===== config.mk =====
export PLATFORM = asap7
export DESIGN_NAME = wb_stage_lsq
export DESIGN_NICKNAME = d
export VERILOG_FILES = /design/src/rtl/wb_pkg.sv /design/src/rtl/wb_load_align.sv /design/src/rtl/wb_stage_lsq.sv
export SDC_FILE = /design/constraint.sdc
export NUM_CORES = 2
export LEC_CHECK = 0
export BUFFER_PORTS_ARGS = -buffer_cell BUFx2_ASAP7_75t_R
export CORE_ASPECT_RATIO = 0.6
export CORE_MARGIN = 2
export CORE_UTILIZATION = 55
export CORNER = TC
export CTS_CLUSTER_DIAMETER = 8
export DETAILED_ROUTE_END_ITERATION = 8
export GPL_TIMING_DRIVEN = 0
export PLACE_DENSITY = 0.76
export SLEW_MARGIN = 20
export SYNTH_ARGS = -nofsm -noshare
export SYNTH_HDL_FRONTEND = slang
export SYNTH_HIERARCHICAL = 1
export SYNTH_MINIMUM_KEEP_SIZE = 0
export SYNTH_SLANG_ARGS = --single-unit

===== constraint.sdc =====
# times in ps, capacitances in fF
create_clock -name clk_i -period 1480 [get_ports clk_i]
set_input_delay 296 -clock clk_i [delete_from_list [all_inputs] [get_ports clk_i]]
set_output_delay 296 -clock clk_i [all_outputs]
set_load 5 [all_outputs]

===== src/rtl/wb_pkg.sv =====
// Shared constants, FSM state type and lane helper for the write-back stage.
package wb_pkg;

   localparam logic [6:0] OP_LOAD = 7'b0000011;
   localparam logic [6:0] OP_JAL  = 7'b1101111;
   localparam logic [6:0] OP_JALR = 7'b1100111;

   localparam logic [2:0] F3_LB  = 3'b000;
   localparam logic [2:0] F3_LH  = 3'b001;
   localparam logic [2:0] F3_LW  = 3'b010;
   localparam logic [2:0] F3_LD  = 3'b011;
   localparam logic [2:0] F3_LBU = 3'b100;
   localparam logic [2:0] F3_LHU = 3'b101;
   localparam logic [2:0] F3_LWU = 3'b110;

   typedef enum logic [1:0] {
      S_IDLE    = 2'd0,
      S_LD_REQ  = 2'd1,
      S_LD_WAIT = 2'd2
   } state_e;

   // Number of address bits that select a byte lane within one XLEN word.
   function automatic int lane_offset_w(input int xlen);
      return $clog2(xlen / 8);
   endfunction

endpackage


===== src/rtl/wb_load_align.sv =====
// Byte-lane extraction and sign/zero extension of a raw load word.
module wb_load_align
   import wb_pkg::*;
#(
   parameter int XLEN = 32
) (
   input  logic [XLEN-1:0]                  raw_i,
   input  logic [lane_offset_w(XLEN)-1:0]   offset_i,
   input  logic [2:0]                       funct3_i,
   output logic [XLEN-1:0]                  data_o,
   output logic                             illegal_o
);

   logic [XLEN-1:0] shifted;

   assign shifted = raw_i >> {offset_i, 3'b000};

   always_comb begin
      data_o    = '0;
      illegal_o = 1'b0;
      case (funct3_i)
         F3_LB:  data_o = XLEN'($signed(shifted[7:0]));
         F3_LBU: data_o = XLEN'(shifted[7:0]);
         F3_LH: begin
            illegal_o = offset_i[0];
            data_o    = XLEN'($signed(shifted[15:0]));
         end
         F3_LHU: begin
            illegal_o = offset_i[0];
            data_o    = XLEN'(shifted[15:0]);
         end
         F3_LW: begin
            illegal_o = (offset_i[1:0] != 2'b00);
            data_o    = XLEN'($signed(shifted[31:0]));
         end
         F3_LWU: begin
            illegal_o = (XLEN != 64) || (offset_i[1:0] != 2'b00);
            data_o    = XLEN'(shifted[31:0]);
         end
         F3_LD: begin
            illegal_o = (XLEN != 64) || (offset_i != '0);
            data_o    = shifted;
         end
         default: illegal_o = 1'b1;
      endcase
      // Illegal accesses never expose partial data.
      if (illegal_o) begin
         data_o = '0;
      end
   end

endmodule


===== src/rtl/wb_stage_lsq.sv =====
// Write-back stage: retires instructions, issues variable-latency loads,
// owns the register file with write-through read ports and the retire trace.
module wb_stage_lsq
   import wb_pkg::*;
#(
   parameter int XLEN      = 32,
   parameter int REG_COUNT = 32,
   parameter int RD_PORTS  = 2,
   parameter int CNT_W     = 64,
   localparam int AW       = $clog2(REG_COUNT)
) (
   input  logic                     clk_i,
   input  logic                     rst_i,
   input  logic                     in_valid_i,
   output logic                     in_ready_o,
   input  logic [XLEN-1:0]          in_pc_i,
   input  logic [31:0]              in_instr_i,
   input  logic                     in_rd_we_i,
   input  logic [XLEN-1:0]          in_alu_i,
   output logic                     ld_req_valid_o,
   input  logic                     ld_req_ready_i,
   output logic [XLEN-1:0]          ld_req_addr_o,
   input  logic                     ld_rsp_valid_i,
   input  logic [XLEN-1:0]          ld_rsp_data_i,
   input  logic [RD_PORTS*AW-1:0]   rd_addr_i,
   output logic [RD_PORTS*XLEN-1:0] rd_data_o,
   output logic                     misalign_o,
   output logic                     retire_valid_o,
   output logic [XLEN-1:0]          retire_pc_o,
   output logic [31:0]              retire_instr_o,
   output logic [AW-1:0]            retire_rd_o,
   output logic [XLEN-1:0]          retire_data_o,
   output logic [CNT_W-1:0]         instret_o,
   output logic                     busy_o
);

   localparam int OW = lane_offset_w(XLEN);

   state_e            state_q;
   logic [XLEN-1:0]   pc_q, addr_q;
   logic [31:0]       instr_q;
   logic              rdWe_q;
   logic [XLEN-1:0]   regs_q [REG_COUNT];
   logic              retireValid_q, misalign_q;
   logic [XLEN-1:0]   retirePc_q, retireData_q;
   logic [31:0]       retireInstr_q;
   logic [AW-1:0]     retireRd_q;
   logic [CNT_W-1:0]  instret_q, instret_d;

   logic              inIsLoad, inIsLink;
   logic [XLEN-1:0]   alignData;
   logic              alignIllegal;
   logic              wrEn;
   logic [AW-1:0]     wrAddr;
   logic [XLEN-1:0]   wrData;

   assign inIsLoad  = (in_instr_i[6:0] == OP_LOAD);
   assign inIsLink  = (in_instr_i[6:0] == OP_JAL) || (in_instr_i[6:0] == OP_JALR);
   assign instret_d = instret_q + CNT_W'(1);

   wb_load_align #(.XLEN(XLEN)) u_align (
      .raw_i     (ld_rsp_data_i),
      .offset_i  (addr_q[OW-1:0]),
      .funct3_i  (instr_q[14:12]),
      .data_o    (alignData),
      .illegal_o (alignIllegal)
   );

   // Single register-file write port shared by the ALU path and load responses.
   always_comb begin
      wrEn   = 1'b0;
      wrAddr = AW'(in_instr_i[11:7]);
      wrData = inIsLink ? (in_pc_i + XLEN'(4)) : in_alu_i;
      if (state_q == S_IDLE && in_valid_i && !inIsLoad) begin
         wrEn = in_rd_we_i && (in_instr_i[11:7] != 5'd0);
      end else if (state_q == S_LD_WAIT && ld_rsp_valid_i) begin
         wrAddr = AW'(instr_q[11:7]);
         wrData = alignData;
         wrEn   = rdWe_q && (instr_q[11:7] != 5'd0) && !alignIllegal;
      end
      if (rst_i) begin
         wrEn = 1'b0;
      end
   end

   for (genvar p = 0; p < RD_PORTS; p++) begin : g_rd
      logic [AW-1:0] ra;
      assign ra = rd_addr_i[p*AW +: AW];
      assign rd_data_o[p*XLEN +: XLEN] = (ra == '0) ? '0 :
                                         (wrEn && wrAddr == ra) ? wrData : regs_q[ra];
   end

   always_ff @(posedge clk_i) begin
      if (rst_i) begin
         state_q       <= S_IDLE;
         pc_q          <= '0;
         addr_q        <= '0;
         instr_q       <= '0;
         rdWe_q        <= 1'b0;
         retireValid_q <= 1'b0;
         misalign_q    <= 1'b0;
         retirePc_q    <= '0;
         retireInstr_q <= '0;
         retireRd_q    <= '0;
         retireData_q  <= '0;
         instret_q     <= '0;
         for (int i = 0; i < REG_COUNT; i++) begin
            regs_q[i] <= '0;
         end
      end else begin
         retireValid_q <= 1'b0;
         misalign_q    <= 1'b0;
         if (wrEn) begin
            regs_q[wrAddr] <= wrData;
         end
         case (state_q)
            S_IDLE: begin
               if (in_valid_i && inIsLoad) begin
                  pc_q    <= in_pc_i;
                  instr_q <= in_instr_i;
                  addr_q  <= in_alu_i;
                  rdWe_q  <= in_rd_we_i;
                  state_q <= S_LD_REQ;
               end else if (in_valid_i) begin
                  retireValid_q <= 1'b1;
                  retirePc_q    <= in_pc_i;
                  retireInstr_q <= in_instr_i;
                  retireRd_q    <= AW'(in_instr_i[11:7]);
                  retireData_q  <= wrEn ? wrData : '0;
                  instret_q     <= instret_d;
               end
            end
            S_LD_REQ: begin
               if (ld_req_ready_i) begin
                  state_q <= S_LD_WAIT;
               end
            end
            S_LD_WAIT: begin
               if (ld_rsp_valid_i) begin
                  retireValid_q <= 1'b1;
                  misalign_q    <= alignIllegal;
                  retirePc_q    <= pc_q;
                  retireInstr_q <= instr_q;
                  retireRd_q    <= AW'(instr_q[11:7]);
                  retireData_q  <= wrEn ? wrData : '0;
                  instret_q     <= instret_d;
                  state_q       <= S_IDLE;
               end
            end
            default: state_q <= S_IDLE;
         endcase
      end
   end

   assign in_ready_o     = (state_q == S_IDLE);
   assign busy_o         = (state_q != S_IDLE);
   assign ld_req_valid_o = (state_q == S_LD_REQ);
   assign ld_req_addr_o  = {addr_q[XLEN-1:OW], {OW{1'b0}}};
   assign misalign_o     = misalign_q;
   assign retire_valid_o = retireValid_q;
   assign retire_pc_o    = retirePc_q;
   assign retire_instr_o = retireInstr_q;
   assign retire_rd_o    = retireRd_q;
   assign retire_data_o  = retireData_q;
   assign instret_o      = instret_q;

endmodule

**Word-level counts from Yosys, hierarchy flattened**

Memories as Yosys holds them, arrays and structs flattened.
Index checks and enable logic that the tools add are counted.

- Memories kept: 1
- Register bits after elaboration: 266
- Output and inout port bits: 266
- Memory bits (writable): 1024
- Input port bits: 144
- Word-level logic and storage cells: 117

- Reduce and logical (&&, ||, !) cells: 29
- Shift-type cells: 1
- Equal/unequal tests: 18
- Bitwise operators: 2
- $add $sub $neg: 2
- Muxes and demuxes: 52

Memories:

| memory | depth | width | rd ports | clocked after Yosys merged registers in | wr ports | line | text |
|---|---|---|---|---|---|---|---|
| regs_q | 32 | 32 | 2 | 0 | 32 | wb_stage_lsq.sv:43 | `logic [XLEN-1:0] regs_q [REG_COUNT];` |

Operator list:

| operator | number |
|---|---|
| 32-bit 2-to-1 mux | 19 |
| 64-bit 2-to-1 mux | 3 |
| 32-bit one-hot mux with 2 select lines | 3 |
| 32-bit one-hot mux with 5 select lines | 1 |
| 64-bit one-hot mux with 2 select lines | 1 |
| 64-bit by 1-bit adder with 64-bit output (second input constant) | 1 |
| 32-bit by 3-bit adder with 32-bit output (second input constant) | 1 |
| 32-bit OR reduction | 1 |
| 32-bit by 5-bit right shift with 32-bit output | 1 |
| 5-bit 2-to-1 mux | 6 |
| 7-bit == test (second input constant) | 2 |
| 1-bit 2-to-1 mux | 12 |
| 5-bit == test | 2 |
| 5-bit zero test | 2 |
| 5-bit one-hot mux with 2 select lines | 1 |
| 5-bit nonzero test | 2 |
| 3-bit == test (second input constant) | 3 |
| 1-bit logical AND | 9 |
| 7-bit by 2-bit == test with 1-bit output (second input constant) | 1 |
| 3-bit by 2-bit == test with 1-bit output (second input constant) | 2 |
| 2-bit 2-to-1 mux | 3 |
| 2-bit != test (second input constant) | 3 |
| 2-bit one-hot mux with 3 select lines | 1 |
| 2-bit nonzero test | 3 |
| 16 further kinds | 21 |

**Longest topological paths before layout**

- Depth after elaboration: 13
- Mapped depth: 17

**Modules after synthesis**

Netlist, hierarchy kept.

By module, submodules not included:

| module | area an instance (µm²) | cells an instance | times used |
|---|---|---|---|
| wb_stage_lsq | 1077.768 | 8957 | 1 |
| wb_load_align | 15.061 | 154 | 1 |

**Worst setup path before layout**

No wires, ideal clock.

- Kind: input to output
- From: input in_pc_i[10]
- To: output rd_data_o[53]
- Stages: 11
- Path buffers: 4
- Slack: 566.9 ps
- Data arrival time: 617.1 ps
- Data required time: 1184.0 ps
- Cells stage by stage: BUFx3 AND5x1 AND4x1 BUFx3 AND5x1 XNOR2x2 NAND2x1 AOI22x1 BUFx4f BUFx6f AOI21x1

- Cells in the longest elaborated chain, start to end: 6

RTL lines:

| what | line | text |
|---|---|---|
| from (decl) | wb_stage_lsq.sv:16 | `input logic [XLEN-1:0] in_pc_i,` |
| 32-bit by 3-bit adder with 32-bit output (*) | wb_stage_lsq.sv:73 | `wrData = inIsLink ? (in_pc_i + XLEN'(4)) : in_alu_i;` |
| 32-bit 2-to-1 mux (*) | wb_stage_lsq.sv:73 |  |
| 32-bit 2-to-1 mux | wb_stage_lsq.sv:76 | `end else if (state_q == S_LD_WAIT && ld_rsp_valid_i) begin` |
| 32-bit 2-to-1 mux (*) | wb_stage_lsq.sv:74 | `if (state_q == S_IDLE && in_valid_i && !inIsLoad) begin` |
| 32-bit 2-to-1 mux (*) | wb_stage_lsq.sv:90 | `(wrEn && wrAddr == ra) ? wrData : regs_q[ra];` |
| 32-bit 2-to-1 mux (*) | wb_stage_lsq.sv:89 | `assign rd_data_o[p*XLEN +: XLEN] = (ra == '0) ? '0 :` |
| to (decl) | wb_stage_lsq.sv:26 | `output logic [RD_PORTS*XLEN-1:0] rd_data_o,` |

Mark *: on every way between the ends. The rest lies on a longest branch, timed or not.

**Final worst setup path**

- From: input rd_addr_i[0]
- To: output rd_data_o[16]

- Cells in the longest elaborated chain, start to end: 4
- Elaborated cells between the ends (all ways): 6
- Those cells by class: eq/ne (1); mux (2); reduce/logical (2); memory (1)

RTL lines:

| what | line | text |
|---|---|---|
| from (decl) | wb_stage_lsq.sv:25 | `input logic [RD_PORTS*AW-1:0] rd_addr_i,` |
| parallel branches: the longest is 3 deep, another holds memory 32 x 32 bit | n/a |  |
| 32-bit 2-to-1 mux (*) | wb_stage_lsq.sv:89 |  |

Mark *: on every way between the ends.

==> flow_summary.toml <==
[layout]
layout.nets = 9720
fin_util = 0.595
n_fill_cell = 10300
area_delta_synth_final_pct = 7.19
final_cell_area_um2 = 1170
drive_above_1_share = 0.319
stdcell_count = 10000
regArea_um2 = 365
antenna_cells = 0
multi_input_area_um2 = 616

[synthesis]
syn_area_um2 = 1090
synth_fa_ha_area_frac = 0
synth_flop_cell = "DFFHQNx1"
ys_seq_area_frac = 0.334
synth-async-reset-ratio = 0
synth_xor_area_frac = 0.0103
syn_avg_cell_area_um2 = 0.120
ys_ff_latch = 1253
synthCells = 9111
synth-compound-area-share = 0.303
synth_comb_area_leader = "compound AO/OA/AOI/OAI gates"
synth_cell_type_count = 46
synth.area.top_cells = "DFFHQNx1, OAI21x1, OR3x1, OA211x2, NAND2x1"
yosys_warnings = 33
synth-simple-area-share = 0.251
yosysTopAreaCellShare = 0.334
yosys.area.top_type = "DFFHQNx1"

[die]
io_pins = 410
core_area_um2 = 1970
die_x_um = 61.5
die_area_um2 = 2370
fp-row-count = 127
fp.dieH_um = 38.5
start_util = 0.555

[min_path]
hp-class = "flip-flop to flip-flop"

[sta]
maxSlewViolCount = 0
finalSetupTns_ps = 0
worst_pin_slew_ps = 186
holdWs_ps = 54.2
finalHoldViolCount = 0
finalClockSkew_ps = 13.0
layout_setup_ws_ps = 366
setup_violations = 0
slew_headroom = 0.420
max_freq_mhz = 898
finalCriticalPeriod_ps = 1114
rsz0062_at_grt = "no"
fin_crit_sh = 0.753

[clock_tree]
cts-root-buf = "BUFx16f"
htreeDepth = 3
cts_resized = 0
cts_tree = "done"
hold_buffers = 0
cts_setup_buffers = 0
clkLatencyLatePin_ps = 105
path_clk_slew_ps = 19
clk_path_buf_depth = 3
cts.sinks = 1253
cts_buffers = 66

[worst_setup_path]
crit_fanout = 10
start_kind = "input port"
worstPathArrival_ps = 818
end_kind = "primary output"
path_class = "input port to primary output"
worstPathRequired_ps = 1184

[power_and_ir_drop]
p_leak_nw = 1130
vdd_drop_max_mv = 1.50
p_per_area_nw_per_um2 = 2040
fin_total_pwr_mw = 2.39

[grt]
grt_start_max_net_pins = 28
grt_usage = 0.257
gr-total-overflow = 0
grt_pass1_vias = 86300
grt_pass1_wl_mm = 68.4

[drt]
wire_per_inst_um = 5.42
num_vias = 110000
wirelength_mm = 54.2
ant_nets = 0
drc = 0
drtIter0Drc = 4521
avgViaCountPerCell = 11.0
first_pass_iters = 8

[run_status]
outcome = "complete, no violations"

[run]
cap_violations = 0

[placement]
dp_slack_ps = 406
port_buffers = 396
finalWeightedCongestion = 0.879
dpl_cell_area_um2 = 1130
dp.cells = 9891
dp_hpwl_mm = 43.0
[registers in the layout, summed over array words and instances, names as in the netlist]
signal          cells
retire_instr_o     32
regs_q            992
pc_q               32
misalign_o          1
retire_pc_o        32
addr_q             32
instr_q            32
retire_data_o      32
state_q             2
instret_o          64
rdWe_q              1
retire_valid_o      1
[cell usage after synthesis, types with 11 or more instances]
| master | n |
|---|---|
| BUFx3 | 118 |
| OAI22x1 | 21 |
| OR2x2 | 59 |
| XNOR2x2 | 61 |
| AO32x1 | 57 |
| AO221x1 | 103 |
| AOI21x1 | 55 |
| AND3x1 | 151 |
| AOI22x1 | 54 |
| BUFx6f | 14 |
| AND4x1 | 34 |
| AO21x1 | 437 |
| OR5x1 | 33 |
| OA21x2 | 176 |
| OAI21x1 | 1059 |
| OA211x2 | 902 |
| AND2x2 | 303 |
| AND5x1 | 11 |
| AO22x1 | 14 |
| BUFx2 | 885 |
| OR4x1 | 86 |
| DFFHQNx1 | 1253 |
| NOR2x1 | 163 |
| OR3x1 | 1339 |
| NAND2x1 | 899 |
| INVx1 | 764 |
[cells in the final DEF (no fill, tap or decap), drive strengths merged, types with 2 or more instances in the layout]
| cell type | netlist | layout |
|---|---|---|
| CKINVDC | 0 | 4 |
| AND5 | 11 | 11 |
| AOI21 | 55 | 55 |
| AND2 | 306 | 306 |
| OA211 | 902 | 902 |
| AOI221 | 7 | 7 |
| AO221 | 103 | 103 |
| NOR2 | 163 | 163 |
| OR3 | 1340 | 1340 |
| AND4 | 34 | 34 |
| AO32 | 57 | 57 |
| AOI211 | 6 | 6 |
| OA31 | 2 | 2 |
| OR2 | 59 | 59 |
| BUF | 1022 | 1513 |
| INV | 769 | 786 |
| OA21 | 176 | 176 |
| OR4 | 86 | 86 |
| AO33 | 3 | 3 |
| TIELO | 1 | 2 |
| XOR2 | 7 | 7 |
| DFFHQN | 1253 | 1253 |
| AOI22 | 54 | 54 |
| OAI21 | 1059 | 1059 |
| OAI22 | 21 | 21 |
| AO21 | 437 | 437 |
| AND3 | 155 | 155 |
| NAND2 | 899 | 899 |
| AO22 | 14 | 14 |
| NOR3 | 4 | 4 |
| XNOR2 | 63 | 63 |
| OR5 | 33 | 33 |
| AO222 | 7 | 7 |
[kinds of logic (layout without fill, tap and decap cells)]
| logic type | count (synthesis) | count (layout) |
|---|---|---|
| AO/OA/AOI/OAI | 2905 | 2905 |
| other | 1 | 2 |
| AND/OR/NAND/NOR | 3091 | 3091 |
| buffers and inverters | 1791 | 2303 |
| flip-flops | 1253 | 1253 |
| XOR/XNOR | 70 | 70 |
[final timing paths]
check,slack (ps),depth (start not counted),startpoint,end
worst min-delay path,54,1,instr_q[1],instr_q[1]
worst max-delay path,366,10,rd_addr_i[0],rd_data_o[16]
worst min register to register,54,1,instr_q[1],instr_q[1]
worst max register to register,805,17,addr_q[1],regs_q[12][9]
[per-layer routing]
metal,global-route usage,vias up,wire [um]
M1,-,32700,-
M2,0.492,54200,13000
M3,0.363,16600,18000
M4,0.303,4588,15800
M5,0.105,1752,4140
M6,0.0690,62,3170
M7,0.00322,-,104
[cell type report]
type                       count  share of cell area
timing repair buffer         396              0.0246
buffer                      1022              0.0663
inverter                     769              0.0288
multi-input combinational   6066               0.526
tie                            2           0.0000747
tap                          383             0.00953
sequential                  1253               0.312
clock inverter                21             0.00263
clock buffer                  95              0.0303
[report_power, final]
group	leakage, nW	internal [mW]	switching [mW]	total (mW)
Sequential	275	1.01	0.00540	1.02
Clock	60.1	0.547	0.393	0.940
Combinational	793	0.142	0.288	0.431
Total	1130	1.70	0.687	2.39
[critical path: stages]
cell and delay, ps:
BUFx2 26, BUFx3 35, BUFx2 64, BUFx2 80, XNOR2x2 55, OR3x1 39
BUFx3 43, BUFx2 60, OA21x2 50, BUFx2 31
Note: power is estimated with default switching activity, not from simulation.
